**config.mk**
```make
export PLATFORM = asap7
export DESIGN_NAME = seg_value_encoder
export DESIGN_NICKNAME = d
export VERILOG_FILES = /design/src/rtl/seg_pkg.sv /design/src/rtl/seg_value_encoder_digit.sv /design/src/rtl/seg_value_encoder.sv
export SDC_FILE = /design/constraint.sdc
export NUM_CORES = 1
export LEC_CHECK = 0
export BUFFER_PORTS_ARGS = -buffer_cell BUFx2_ASAP7_75t_R
export CAP_MARGIN = 25
export CELL_PAD_IN_SITES_DETAIL_PLACEMENT = 1
export CELL_PAD_IN_SITES_GLOBAL_PLACEMENT = 2
export CORE_ASPECT_RATIO = 1.25
export CORE_UTILIZATION = 42
export CORNER = WC
export DETAILED_ROUTE_END_ITERATION = 16
export PLACE_DENSITY = 0.95
export SLEW_MARGIN = 15
export SYNTH_ARGS = -nofsm -noshare
export SYNTH_HDL_FRONTEND = slang
export SYNTH_SLANG_ARGS = --single-unit
```
**constraint.sdc**
```tcl
# times in ps, capacitances in fF
create_clock -name clk -period 835 [get_ports clk]
set_input_delay 83.5 -clock clk [delete_from_list [all_inputs] [get_ports clk]]
set_output_delay 83.5 -clock clk [all_outputs]
set_load 2 [all_outputs]
```
**src/rtl/seg_pkg.sv**
```systemverilog
// Shared constants and types for the seven-segment value encoder.
// Holds segment patterns ({dp,g,f,e,d,c,b,a}, active-low), FSM state and limits.
package seg_pkg;

    localparam logic [7:0] SEG_0     = 8'hC0;
    localparam logic [7:0] SEG_1     = 8'hF9;
    localparam logic [7:0] SEG_2     = 8'hA4;
    localparam logic [7:0] SEG_3     = 8'hB0;
    localparam logic [7:0] SEG_4     = 8'h99;
    localparam logic [7:0] SEG_5     = 8'h92;
    localparam logic [7:0] SEG_6     = 8'h82;
    localparam logic [7:0] SEG_7     = 8'hF8;
    localparam logic [7:0] SEG_8     = 8'h80;
    localparam logic [7:0] SEG_9     = 8'h90;
    localparam logic [7:0] SEG_BLANK = 8'hFF;
    localparam logic [7:0] SEG_DASH  = 8'hBF;

    localparam int MAX_DISPLAY = 9999;

    typedef enum logic [1:0] {
        IDLE,
        SHIFT,
        ENCODE
    } state_t;

endpackage

```
**src/rtl/seg_value_encoder_digit.sv**
```systemverilog
// seg_digit_decode: combinational BCD digit to 7-bit active-low pattern {g..a}.
// Ports: bcd (4-bit digit in), pattern (7-bit segments out; non-BCD codes blank).
module seg_digit_decode
    import seg_pkg::*;
(
    input  logic [3:0] bcd,
    output logic [6:0] pattern
);

    always_comb begin
        pattern = SEG_BLANK[6:0];
        case (bcd)
            4'd0:    pattern = SEG_0[6:0];
            4'd1:    pattern = SEG_1[6:0];
            4'd2:    pattern = SEG_2[6:0];
            4'd3:    pattern = SEG_3[6:0];
            4'd4:    pattern = SEG_4[6:0];
            4'd5:    pattern = SEG_5[6:0];
            4'd6:    pattern = SEG_6[6:0];
            4'd7:    pattern = SEG_7[6:0];
            4'd8:    pattern = SEG_8[6:0];
            4'd9:    pattern = SEG_9[6:0];
            default: pattern = SEG_BLANK[6:0];
        endcase
    end

endmodule

```
**src/rtl/seg_value_encoder.sv**
```systemverilog
// Binary-to-seven-segment encoder: double-dabble to BCD, then registered patterns.
// Ports: clk, rst, load/value/dp_mask in; seg_out_1..4, busy, done, overflow out.
module seg_value_encoder
    import seg_pkg::*;
#(
    parameter bit BLANK_LZ = 1'b1
) (
    input  logic        clk,
    input  logic        rst,
    input  logic        load,
    input  logic [13:0] value,
    input  logic [3:0]  dp_mask,
    output logic [7:0]  seg_out_1,
    output logic [7:0]  seg_out_2,
    output logic [7:0]  seg_out_3,
    output logic [7:0]  seg_out_4,
    output logic        busy,
    output logic        done,
    output logic        overflow
);

    state_t      state;
    state_t      state_next;
    logic [29:0] shreg;
    logic [29:0] adj;
    logic [3:0]  step;
    logic [3:0]  dp_r;
    logic        ovf_r;
    logic [6:0]  dec [4];
    logic [3:0]  zero;
    logic [3:0]  blank;
    logic        lead;
    logic [7:0]  enc [4];

    // BCD nibbles sit in shreg[29:14]; adjust each before the shift.
    always_comb begin
        adj = shreg;
        for (int i = 0; i < 4; i++) begin
            if (shreg[14+4*i +: 4] >= 4'd5) begin
                adj[14+4*i +: 4] = shreg[14+4*i +: 4] + 4'd3;
            end
        end
    end

    for (genvar g = 0; g < 4; g++) begin : g_dig
        seg_digit_decode u_dec (
            .bcd     (shreg[14+4*g +: 4]),
            .pattern (dec[g])
        );
        assign zero[g] = (shreg[14+4*g +: 4] == 4'd0);
    end

    // Blanking propagates down from the thousands digit while digits are zero.
    always_comb begin
        lead     = BLANK_LZ;
        blank    = 4'b0000;
        for (int i = 3; i >= 1; i--) begin
            blank[i] = lead && zero[i];
            lead     = blank[i];
        end
    end

    always_comb begin
        for (int i = 0; i < 4; i++) begin
            if (ovf_r) begin
                enc[i] = {~dp_r[i], SEG_DASH[6:0]};
            end else if (blank[i]) begin
                enc[i] = {~dp_r[i], SEG_BLANK[6:0]};
            end else begin
                enc[i] = {~dp_r[i], dec[i]};
            end
        end
    end

    always_ff @(posedge clk) begin
        if (rst) begin
            state <= IDLE;
        end else begin
            state <= state_next;
        end
    end

    always_comb begin
        state_next = state;
        unique case (state)
            IDLE:    if (load) state_next = SHIFT;
            SHIFT:   if (step == 4'd13) state_next = ENCODE;
            ENCODE:  state_next = IDLE;
            default: state_next = IDLE;
        endcase
    end

    always_comb begin
        busy = (state != IDLE);
    end

    always_ff @(posedge clk) begin
        if (rst) begin
            shreg     <= '0;
            step      <= '0;
            dp_r      <= '0;
            ovf_r     <= 1'b0;
            seg_out_1 <= SEG_BLANK;
            seg_out_2 <= SEG_BLANK;
            seg_out_3 <= SEG_BLANK;
            seg_out_4 <= SEG_BLANK;
            done      <= 1'b0;
            overflow  <= 1'b0;
        end else begin
            done <= 1'b0;
            case (state)
                IDLE: begin
                    if (load) begin
                        shreg <= {16'd0, value};
                        dp_r  <= dp_mask;
                        ovf_r <= (value > 14'(MAX_DISPLAY));
                        step  <= 4'd0;
                    end
                end
                SHIFT: begin
                    shreg <= adj << 1;
                    step  <= step + 4'd1;
                end
                ENCODE: begin
                    seg_out_1 <= enc[0];
                    seg_out_2 <= enc[1];
                    seg_out_3 <= enc[2];
                    seg_out_4 <= enc[3];
                    overflow  <= ovf_r;
                    done      <= 1'b1;
                end
                default: ;
            endcase
        end
    end

endmodule

```
## After elaboration in Yosys (flattened, before gate mapping)

Memory sizes are Yosys's and may differ from the RTL's. A register that Yosys moved wholly into a read port is not among the register bits.
Cells that the tools add are included.

| storage, ports and cells | value |
|---|---|
| word-level logic and storage cells | 72 |
| bits in read-only memories | 448 |
| bits of input ports | 21 |
| register bits | 75 |
| bits in writable memories | 0 |
| output and inout port bits | 35 |
| memories kept | 4 |
| bits in latches | 0 |

Memory list:

| memory | depth | bits a word | rd ports | clocked after Yosys merged registers in | write ports | line | RTL |
|---|---|---|---|---|---|---|---|
| (name not given) | 16 | 7 | 1 | 1 | 0 | seg_value_encoder_digit.sv:12 | `case (bcd)` |
| (name not given) | 16 | 7 | 1 | 1 | 0 | seg_value_encoder_digit.sv:12 |  |
| (name not given) | 16 | 7 | 1 | 1 | 0 | seg_value_encoder_digit.sv:12 |  |
| (name not given) | 16 | 7 | 1 | 1 | 0 | seg_value_encoder_digit.sv:12 |  |

| operators by class | value |
|---|---|
| bitwise gates (word level) | 4 |
| div/mod/pow operators | 0 |
| order comparisons | 5 |
| reduce and logical (&&, ||, !) cells | 11 |
| mux-type cells | 27 |
| eq/ne operators | 5 |
| multipliers | 0 |
| shift-type cells | 0 |
| $add $sub $neg | 5 |

Operators by type and width:

| cell | count |
|---|---|
| 30-bit one-hot mux with 2 select lines | 1 |
| 7-bit 2-to-1 mux | 7 |
| 4-bit 2-to-1 mux | 12 |
| 30-bit 2-to-1 mux | 1 |
| 4-bit by 3-bit greater-or-equal comparator with 1-bit output (second input constant) | 4 |
| 14-bit greater-than comparator (second input constant) | 1 |
| 4-bit by 2-bit adder with 4-bit output (second input constant) | 3 |
| 4-bit logical NOT | 3 |
| 4-bit one-hot mux with 2 select lines | 1 |
| 2-bit AND reduction | 3 |
| 4-bit by 1-bit adder with 4-bit output (second input constant) | 1 |
| 4-bit equality test (second input constant) | 1 |
| 2-bit 2-to-1 mux | 2 |
| 2-bit inequality test (second input constant) | 2 |
| 1-bit NOT | 4 |
| 2-bit one-hot mux with 2 select lines | 1 |
| 2-bit nonzero test | 2 |
| 3-bit by 2-bit adder with 3-bit output (second input constant) | 1 |
| 3-bit 2-to-1 mux | 1 |
| 2-bit by 1-bit equality test with 1-bit output (second input constant) | 1 |
| 2-bit equality test (second input constant) | 1 |
| 1-bit logical AND | 2 |
| 2-bit logical NOT | 1 |
| 1-bit 2-to-1 mux | 1 |

## Logic depth before layout (Yosys ltp)

Gate-level depths: netlist of run 1.

| depth | value |
|---|---|
| word-level depth | 5 |
| mapped depth | 9 |
| depth with buffers taken out | 7 |

## Cells and area by module

A second synthesis of run 1 with hierarchy kept.

| unflattened totals | value |
|---|---|
| cells, all modules | 547 |
| area total of the unflattened synthesis | 64.983 um2 |

By module, submodules not included:

| module | times used | area an instance (um2) | cells an instance |
|---|---|---|---|
| seg_value_encoder | 1 | 54.310 | 449 |
| seg_digit_decode at g_dig[1].u_dec ... | 3 | 2.843 | 25 |
| seg_digit_decode at g_dig[0].u_dec | 1 | 2.143 | 23 |

## Least setup slack after synthesis of run 1

No wires, ideal clock.

| timing path | value |
|---|---|
| path kind | reg-to-reg |
| start point | reg state[1] |
| end point | reg g_dig[1].u_dec.pattern[6] (netlist name) |
| cell stages (with the launch flop) | 9 |
| setup slack | 396.2 ps |
| clock period less this slack | 438.8 ps |
| data arrival time | 429.6 ps |
| data required time | 825.8 ps |
| path through | DFFHQNx1 INVx3 OR3x1 BUFx6f OA33x2 BUFx6f NAND2x1 XNOR2x2 AO21x2 |

| on the way | value |
|---|---|
| longest elaborated chain between the ends | 5 |
| elaborated cells between the ends (all ways) | 8 |
| those cells by class | eq/ne (2); mux (3); reduce/logical (3) |

RTL lines:

| what | line | RTL |
|---|---|---|
| start: declaration | seg_value_encoder.sv:22 | `state_t state;` |
| start signal: assignment | seg_value_encoder.sv:79 | `state <= state_next;` |
| 2-bit by 1-bit equality test with 1-bit output or 2-bit logical NOT (tied branches) | seg_value_encoder.sv:111 | `case (state)` |
| 2-bit nonzero test (no source line) or 2-bit inequality test (tied branches) | - |  |
| 2-bit AND reduction (no source line) | - |  |
| 4-bit 2-to-1 mux (no source line) * (2 in a row) | - |  |

Mark *: on every way between the ends. The rest lies on a longest branch, timed or not.
A chain may end at the register's enable or synchronous reset.

## Final worst setup path of run 1

| timing path | value |
|---|---|
| start point | reg state[0] |
| end point | reg g_dig[3].u_dec.pattern[3] (netlist name) |

| on the way | value |
|---|---|
| longest elaborated chain between the ends | 5 |
| elaborated cells between the ends (all ways) | 8 |
| those cells by class | eq/ne (2); mux (3); reduce/logical (3) |

RTL lines:

| what | line |
|---|---|
| 2-bit by 1-bit equality test with 1-bit output or 2-bit logical NOT (tied branches) | seg_value_encoder.sv:111 |
| 2-bit nonzero test (no source line) or 2-bit inequality test (tied branches) | - |
| 2-bit AND reduction (no source line) | - |
| 4-bit 2-to-1 mux (no source line) * (2 in a row) | - |

Marked as above.

==> results of run 1 <==
## cells in the final DEF, fill, tap and decap left out, types with 4 or more instances in the layout
| cell | n |
|---|---|
| AO221x1 | 5 |
| AO21x1 | 55 |
| XNOR2x2 | 7 |
| AND3x1 | 20 |
| AO22x1 | 24 |
| INVx1 | 58 |
| AOI211x1 | 14 |
| BUFx4 | 9 |
| AND2x2 | 22 |
| OA22x2 | 5 |
| NOR2x1 | 7 |
| NAND2x1 | 59 |
| OA21x2 | 17 |
| BUFx2 | 58 |
| AO32x1 | 6 |
| AND4x1 | 10 |
| OA211x2 | 32 |
| OR2x2 | 6 |
| INVx3 | 4 |
| INVx2 | 9 |
| OR3x1 | 18 |
| DFFHQNx1 | 103 |
## per-stage QoR
stage | util | worst slack, ps | hold WS, ps | cell area, µm² | power, mW
2_1_floorplan | - | 396.2 | 80.99 | 71.11 | 0.1387
3_3_place_gp | 0.4540 | 199.6 | 84.02 | 75.42 | 0.1402
3_5_place_dp | 0.4556 | 181.8 | 83.61 | 75.68 | 0.1405
4_1_cts | 0.4706 | 176.2 | 26.60 | 78.18 | 0.2194
5_1_grt | 0.4706 | 138.8 | 21.27 | 78.18 | 0.2237
6_report | 0.4706 | 166.2 | 30.22 | 78.18 | 0.2183
## registers in the layout, summed over array words and instances (netlist names)
name	cells
shreg	30
g_dig.u_dec.pattern	28
seg_out_1	8
seg_out_2	8
seg_out_3	8
seg_out_4	8
dp_r	4
step	4
state	2
done	1
overflow	1
ovf_r	1
## kinds of logic after synthesis
group,after synthesis,synth area share
buffers and inverters,108,0.08837
DFF,103,0.4224
xor gates and xnor gates,7,0.01579
AOI/OAI and AO/OA,172,0.2787
and+or+nand+nor,152,0.1948
## final cells by class
| class | instances | area, µm² | area share |
|---|---|---|---|
| Multi-Input combinational cell | 331 | 34.79 | 0.4450 |
| Sequential cell | 103 | 30.03 | 0.3842 |
| Timing Repair Buffer | 59 | 4.418 | 0.05651 |
| Inverter | 71 | 3.353 | 0.04289 |
| Tap cell | 106 | 3.091 | 0.03954 |
| Clock buffer | 15 | 2.391 | 0.03059 |
| Clock inverter | 1 | 0.1021 | 0.001305 |
## report_power, final
group | internal [mW] | leakage, nW | switching [mW]
clock network | 0.0450 | 47.7 | 0.0376
logic | 0.00654 | 641 | 0.00897
registers | 0.117 | 295 | 0.00215
## per-layer routing
layer  routed length (µm)  vias to the layer above  global-route usage  part of all wire
M7                      0                        -                   0                 0
M6                      0                        0                   0                 0
M1                      -                     1942                   -                 -
M2                    509                     2610              0.1557              0.38
M5                     37                        0             0.02277             0.028
M4                     74                       49             0.01942             0.055
M3                    716                      165              0.1642              0.54
## worst max-delay path: stages (launching register included)
cell,delay [ps]
DFFHQNx1,173
INVx1,111
NAND2x2,140
AO21x1,74
AND2x2,48
AND4x1,52
AO221x1,34
## worst paths after layout
check | endpoint | slack [ps] | depth (start not counted)
max | g_dig[3].u_dec.pattern[3] | 166 | 6
min | dp_r[1] | 30 | 2
max reg2reg | g_dig[3].u_dec.pattern[3] | 166 | 6
min reg2reg | shreg[12] | 84 | 1
==> flow_summary_export.csv, run 1 <==
group,metric,value,unit
timing,slew_violations,0,
drt,viasPerCell,6.948,
finish,drive_gt1_frac,0.3138,
placement,dpl.cell_count,670,
logic_synthesis,synth_seq_cells,103,
power,pwr_density_cell,2792,nW/µm²
logic_synthesis,seq_area_frac_synth,0.4224,
critical_path,critPathLaunch,"state[0]",
logic_synthesis,synth_ff_type,"DFFHQNx1",
logic_synthesis,synthesis.nets,563,
floorplanning,chipWidth,13.64,µm
clock_tree,ctsRootBufferMaster,"BUFx4",
clock_tree,post_cts_resized,0,
drt,routed-via-count,4766,
finish,fillCellCount,1064,
timing,final.setup.tns,0,ps
hold_path,hold_start,"dp_mask[1]",
hold_path,hold_path.class,"input pin to flop",
critical_path,crit_type,"flop to flop",
grt,grt_remaining_overflow,0,
logic_synthesis,yosysTopAreaCellShare,0.4224,
critical_path,r2r_start,"state[0]",
timing,fmax,1495,MHz
drt,drt_iter0_drc,127,
logic_synthesis,synthTopCellsByCount,"103 x DFFHQNx1, 59 x INVx1, 59 x NAND2x1, 55 x AO21x1, 32 x OA211x2",
placement,port_buffers,55,
clock_tree,clockBufferDepth,2,
placement,dp_hpwl,986.9,µm
finish,finalNetCount,596,
logic_synthesis,avgSynthCellArea,0.1312,µm²
power,leakagePower,983.6,nW
logic_synthesis,synthTopCellsByArea,"DFFHQNx1 42%, NAND2x1 7.3%, AO21x1 6.8%",
logic_synthesis,synth_area,71.11,µm²
floorplanning,design.core.area,166.1,µm²
timing,finalSetupViolCount,0,
clock_tree,clock-sinks,103,
grt,grt_pass1_vias,4752,
floorplanning,die_area,225.6,µm²
logic_synthesis,yosys_warnings,1,
finish,instances_no_fill,686,
critical_path,worstPathRequired,911,ps
drt,drc,0,
finish,synthToLayoutAreaGrowth,9.944,%
timing,post-route-min-period,668.8,ps
drt,drt_first_pass_iters,4,
clock_tree,ctsHtreeMaxLevel,3,
logic_synthesis,ys_types,35,
outcome,status,"completed",
run,cap_viol_max_count,0,
logic_synthesis,synthArstFlopShare,0,
floorplanning,die_h,16.55,µm
floorplanning,ios,56,
timing,worst_slew_pin_slew,234.2,ps
clock_tree,cts_buffers,9,
logic_synthesis,yosysTopAreaCell,"DFFHQNx1",
grt,grt_max_degree,35,
grt,grt.total_usage,0.07496,
timing,fin_crit_sh,0.8010,
grt,grt_pass1_wl,2217,µm
floorplanning,start_util,0.4280,
critical_path,critPathMaxFanout,34,
finish,antenna_cells,0,
drt,ant_nets,0,
timing,rsz0062_at_grt,"no",
timing,max-slew-margin-rel,0.2680,
clock_tree,post-cts-setup-buffer-count,0,
drt,wl_per_cell,1.950,µm
clock_tree,clkLatencyLatePin,98,ps
logic_synthesis,syn_inst,542,
critical_path,critPathLaunchType,"flop",
critical_path,arrival,745,ps
logic_synthesis,synth_most_common_cell,"DFFHQNx1",
clock_tree,cts_tree,"done",
critical_path,cp-end-kind,"flop",
timing,finClkSkew,7.107,ps
clock_tree,cts.reportedPaths.clkPinSlew,44,ps
placement,place_congestion,0.5377,
floorplanning,rows,53,
drt,drt-total-wl,1338,µm
clock_tree,cts_hold_buf,0,
power,ir_drop,0.8818,mV
timing,finalHoldViolCount,0,
Note: power is estimated with default switching activity, not from simulation.
==> run 2: changes to the inputs <==
Settings changed: CORE_UTILIZATION 42 to 35, PLACE_DENSITY 0.95 to 0.86.
Clock period 835 ps to 578 ps, I/O delays scaled along.
==> run 2 against run 1 <==
Cell count up 2.6%. Global-route usage decreased by 1.3 points. Clock power increased by 29%. Highest routed layer unchanged.
==> flow_summary_export.csv, run 2 (synthesized netlist as in run 1, its figures left out) <==
group,metric,value,unit
outcome,status,"completed",
timing,max-slew-margin-rel,0.3825,
grt,grt.total_usage,0.06237,
finish,instances_no_fill,704,
clock_tree,clockBufferDepth,2,
clock_tree,cts.reportedPaths.clkPinSlew,43,ps
timing,rsz0062_at_grt,"no",
drt,drt_first_pass_iters,4,
drt,routed-via-count,4746,
clock_tree,cts_tree,"done",
critical_path,slowest_stage,"DFFHQNx1",
finish,layout_commonest_cell,"DFFHQNx1",
placement,dpl.cell_count,684,
drt,viasPerCell,6.741,
clock_tree,cts_buffers,9,
finish,largest_register_ffs,30,
clock_tree,clkLatencyLatePin,97,ps
critical_path,critPathBufInv,1,
power,pwr_density_cell,3855,nW/µm²
floorplanning,ios,56,
finish,synthToLayoutAreaGrowth,10.52,%
critical_path,crit_type,"flop to flop",
critical_path,crit_family,"compound AO/OA/AOI/OAI gates",
placement,dp_hpwl,987.6,µm
grt,grt_max_degree,31,
clock_tree,post-cts-setup-buffer-count,0,
timing,post-route-min-period,538.4,ps
drt,drt_iter0_drc,148,
timing,final.setup.tns,0,ps
floorplanning,design.core.area,198.7,µm²
drt,wl_per_cell,1.889,µm
floorplanning,rows,58,
critical_path,critPathLaunchType,"flop",
critical_path,critPathLaunch,"state[0]",
critical_path,r2r_start,"state[0]",
placement,placed_area,76.15,µm²
timing,slew_violations,0,
drt,ant_nets,0,
critical_path,crit_chain,"INVx1 -> OA21x2 -> OA33x2 -> NAND2x1 -> XNOR2x2 -> AO21x2",
timing,finClkSkew,6.601,ps
finish,drive_gt1_frac,0.3231,
grt,grt_pass1_vias,4749,
finish,postLayoutCellArea,78.59,µm²
placement,port_buffers,55,
timing,fmax,1857,MHz
critical_path,worstPathRequired,674,ps
power,leakagePower,978.2,nW
clock_tree,ctsHtreeMaxLevel,3,
placement,dp_slack,45.07,ps
critical_path,cp-end-kind,"flop",
grt,grt_remaining_overflow,0,
drt,drc,0,
drt,drt-total-wl,1330,µm
finish,antenna_cells,0,
hold_path,hold_start,"value[0]",
timing,finalSetupViolCount,0,
run,cap_viol_max_count,0,
clock_tree,clock-sinks,103,
finish,finalNetCount,604,
timing,fin_ws,39.63,ps
critical_path,slowest_delay,117,ps
critical_path,arrival,634,ps
timing,fin_crit_sh,0.9314,
critical_path,critPathMaxFanout,24,
timing,worst_slew_pin_slew,197.6,ps
clock_tree,ctsRootBufferMaster,"BUFx4",
hold_path,hold_path.class,"input pin to flop",
finish,final_cell_mix,"103 x DFFHQNx1, 68 x BUFx2, 59 x NAND2x1, 58 x INVx1, 55 x AO21x1",
floorplanning,start_util,0.3578,
timing,finalHoldViolCount,0,
floorplanning,die_area,264.5,µm²
grt,grt_pass1_wl,2167,µm
floorplanning,die_h,17.94,µm
floorplanning,chipWidth,14.75,µm
placement,place_congestion,0.5131,
finish,top_register,"shreg",
power,ir_drop,1.355,mV
## run 2: cell count changes in the layout (fill, tap and decap cells not counted)
| cell | before | now |
|---|---|---|
| INVx6 | 0 | 1 |
| INVx3 | 4 | 5 |
| BUFx24 | 2 | 1 |
| BUFx6f | 1 | 0 |
| INVx5 | 1 | 0 |
| BUFx4f | 2 | 1 |
| BUFx2 | 58 | 68 |
## run 2: area by class of cell
cell class,instances,area (µm²)
inverters,71,3.353
multi-input cells,331,34.79
well taps,116,3.383
clock inverters,2,0.1895
repair buffers,67,4.884
clock buffers,14,1.954
fillers,1182,120.1
flip-flops and latches,103,30.03
## run 2: what timing repair did
item | in CTS | in global routing
endpoints found under the hold margin | 1 | 3
hold buffers | 1 | 3
endpoints found under the setup margin | 0 | 0
resized for setup | 0 | 0
## run 2: worst min-delay path: stages
cell	delay, ps
BUFx2	23
AO22x1	27
AND2x2	28
## run 2: metrics by stage
step / util / total power [mW] / hold slack (ps)
floorplan: - / 0.1999 / 80.99
global placement: 0.3832 / 0.2027 / 83.85
detailed placement: 0.3832 / 0.2029 / 83.55
CTS: 0.3944 / 0.3052 / 0.2061
global route: 0.3955 / 0.3114 / 4.512
finish: 0.3955 / 0.3029 / 12.91
## run 2: metal layers
layer	wire, µm	share of wire	global-route usage
M2	533	0.40	0.1336
M3	679	0.51	0.1309
M4	78	0.059	0.01766
M5	38	0.029	0.02116
M6	0	0	0
M7	0	0	0
## run 2: worst paths after layout
check | depth (start not counted) | slack, ps | to
max | 6 | 40 | g_dig[1].u_dec.pattern[6]
min | 3 | 13 | shreg[0]
max reg2reg | 6 | 40 | g_dig[1].u_dec.pattern[6]
min reg2reg | 1 | 84 | shreg[10]
## run 2: report_power, final
part	switching (mW)	internal (mW)
clock network	0.0546	0.0523
registers	0.00255	0.169
logic	0.0135	0.0100
total	0.0707	0.231
==> run 3: changes to the inputs <==
Settings changed: CORE_UTILIZATION 35 to 39, PLACE_DENSITY 0.86 to not set, PLACE_DENSITY_LB_ADDON set to 0.05.
Clock period 578 ps to 550 ps, I/O delays scaled along.
==> run 3 against run 2 <==
Sequential share of layout area down 0.11 points. Largest cell class unchanged. Final area increased by 0.30%. Largest power group unchanged. Sequential power is 5% higher. Clock power up 12%. Die area fell by 9.0%. Via count is 0.46% higher. First-iteration DRC count down 26%.
==> flow_summary_export.csv, run 3 (synthesized netlist as in run 1, its figures left out) <==
group,metric,value,unit
outcome,status,"completed",
critical_path,crit_chain,"INVx1 -> OA21x2 -> BUFx2 -> OA22x2 -> AND4x1 -> AO221x1",
power,leakagePower,986.8,nW
hold_path,hold_path.class,"input pin to flop",
finish,largest_register_ffs,30,
critical_path,r2r_start,"state[0]",
critical_path,worst_r2r_path_depth,6,
clock_tree,cts_tree,"done",
clock_tree,post-cts-setup-buffer-count,0,
grt,grt_remaining_overflow,0,
clock_tree,clkLatencyLatePin,99,ps
placement,dp_hpwl,1010,µm
timing,rsz0062_at_grt,"no",
timing,finalHoldViolCount,0,
floorplanning,chipWidth,14.08,µm
drt,drc,0,
drt,dr_wl_m4,71,µm
critical_path,r2r-end,"g_dig[3].u_dec.pattern[3]",
finish,final_cell_mix,"103 x DFFHQNx1, 71 x BUFx2, 59 x NAND2x1, 58 x INVx1, 55 x AO21x1",
timing,fin_crit_sh,0.9389,
clock_tree,cts_buffers,9,
hold_path,min_to,"shreg[0]",
timing,final.setup.tns,0,ps
critical_path,critPathMaxFanout,15,
power,ir_drop,1.727,mV
clock_tree,clock-sinks,103,
critical_path,slowest_delay,107,ps
grt,grt_max_degree,30,
critical_path,crit_type,"flop to flop",
critical_path,critPathLaunchType,"flop",
drt,wl_m2,558,µm
drt,drt-total-wl,1380,µm
timing,post-route-min-period,516.4,ps
placement,port_buffers,55,
clock_tree,cts.reportedPaths.clkPinSlew,43,ps
finish,top_register,"shreg",
floorplanning,die_h,17.10,µm
finish,postLayoutCellArea,78.82,µm²
drt,drt_first_pass_iters,3,
power,p_seq_frac,0.554,
critical_path,critPathBufInv,2,
hold_path,hold_start,"value[0]",
floorplanning,die_area,240.7,µm²
floorplanning,design.core.area,178.8,µm²
drt,ant_nets,0,
power,power.share.combinational,0.078,
floorplanning,ios,56,
power,pwr_density_cell,4134,nW/µm²
finish,finalNetCount,607,
power,power.internal,0.2501,mW
timing,finalSetupViolCount,0,
critical_path,arrival,594,ps
critical_path,r2r_slack,34,ps
power,p_sw_frac,0.2294,
critical_path,crit_family,"compound AO/OA/AOI/OAI gates",
floorplanning,start_util,0.3976,
clock_tree,clockBufferDepth,2,
drt,viasPerCell,6.802,
floorplanning,rows,55,
finish,antenna_cells,0,
timing,max-slew-margin-rel,0.3822,
finish,synthToLayoutAreaGrowth,10.85,%
timing,slew_violations,0,
power,pwr-share-clk,0.368,
finish,utilization,0.4408,
placement,placed_area,76.21,µm²
finish,drive_gt1_frac,0.3266,
timing,timing.hold.ws,10.82,ps
clock_tree,ctsRootBufferMaster,"BUFx4",
critical_path,worstPathRequired,628,ps
grt,grt_pass1_wl,2211,µm
drt,routed-via-count,4768,
drt,route.m3.wl,704,µm
grt,grt_pass1_vias,4753,
drt,drt_iter0_drc,110,
clock_tree,ctsHtreeMaxLevel,3,
power,net-switching-power,0.07475,mW
critical_path,slowest_stage,"DFFHQNx1",
run,cap_viol_max_count,0,
timing,finClkSkew,8.555,ps
hold_path,holdPathStages,3,
drt,wl_per_cell,1.969,µm
grt,grt.total_usage,0.07129,
finish,layout_commonest_cell,"DFFHQNx1",
placement,place_congestion,0.5300,
timing,worst_slew_pin_slew,197.7,ps
timing,fmax,1937,MHz
critical_path,cp-end-kind,"flop",
[run 3: stage by stage]
step / power [mW] / setup WS [ps] / instances
6_report: 0.3259 / 33.61 / 701
2_1_floorplan: 0.2101 / 111.2 / 542
3_3_place_gp: 0.2134 / 43.14 / 681
3_5_place_dp: 0.2136 / 32.72 / 681
4_1_cts: 0.3290 / 28.59 / 701
5_1_grt: 0.3347 / 10.49 / 701
[run 3: repair_timing]
| item | CTS | global route |
|---|---|---|
| setup endpoints to repair | 0 | 0 |
| gates resized for setup | 0 | 0 |
| hold endpoints to repair | 4 | 0 |
| hold buffers | 4 | 0 |
[run 3: layout make-up]
cell class | count | area (µm²)
clock inverters | 2 | 0.1750
multi-input cells | 331 | 34.79
fillers | 1140 | 100.0
inverters | 71 | 3.353
clock buffers | 14 | 2.143
flip-flops and latches | 103 | 30.03
repair buffers | 70 | 5.118
well taps | 110 | 3.208
[run 3: worst min-delay path, stage by stage]
cell and delay, ps:
BUFx2 23, AO22x1 27, AND2x2 28
[run 3: power by group through the flow]
stage | Clock [mW] | Combinational [mW] | Sequential (mW)
floorplan | 0 | 0.0226 | 0.187
global placement | 0 | 0.0253 | 0.188
detailed placement | 0 | 0.0255 | 0.188
CTS | 0.122 | 0.0260 | 0.181
global route | 0.127 | 0.0272 | 0.181
finish | 0.120 | 0.0256 | 0.180
[run 3: worst max path at each step]
stage,from,to,slack [ps],cells past startpoint
floorplan,state[1],g_dig[1].u_dec.pattern[6],111,8
global placement,state[0],g_dig[3].u_dec.pattern[3],43,6
detailed placement,state[0],g_dig[3].u_dec.pattern[3],33,6
CTS,state[0],g_dig[3].u_dec.pattern[3],29,6
global route,state[0],g_dig[3].u_dec.pattern[3],10,6
finish,state[0],g_dig[3].u_dec.pattern[3],34,6
[run 3: routing by layer]
| metal | GRT usage | part of all wire |
|---|---|---|
| M2 | 0.1486 | 0.40 |
| M3 | 0.1538 | 0.51 |
| M4 | 0.01784 | 0.051 |
| M5 | 0.02552 | 0.033 |
| M6 | 0 | 0 |
| M7 | 0 | 0 |
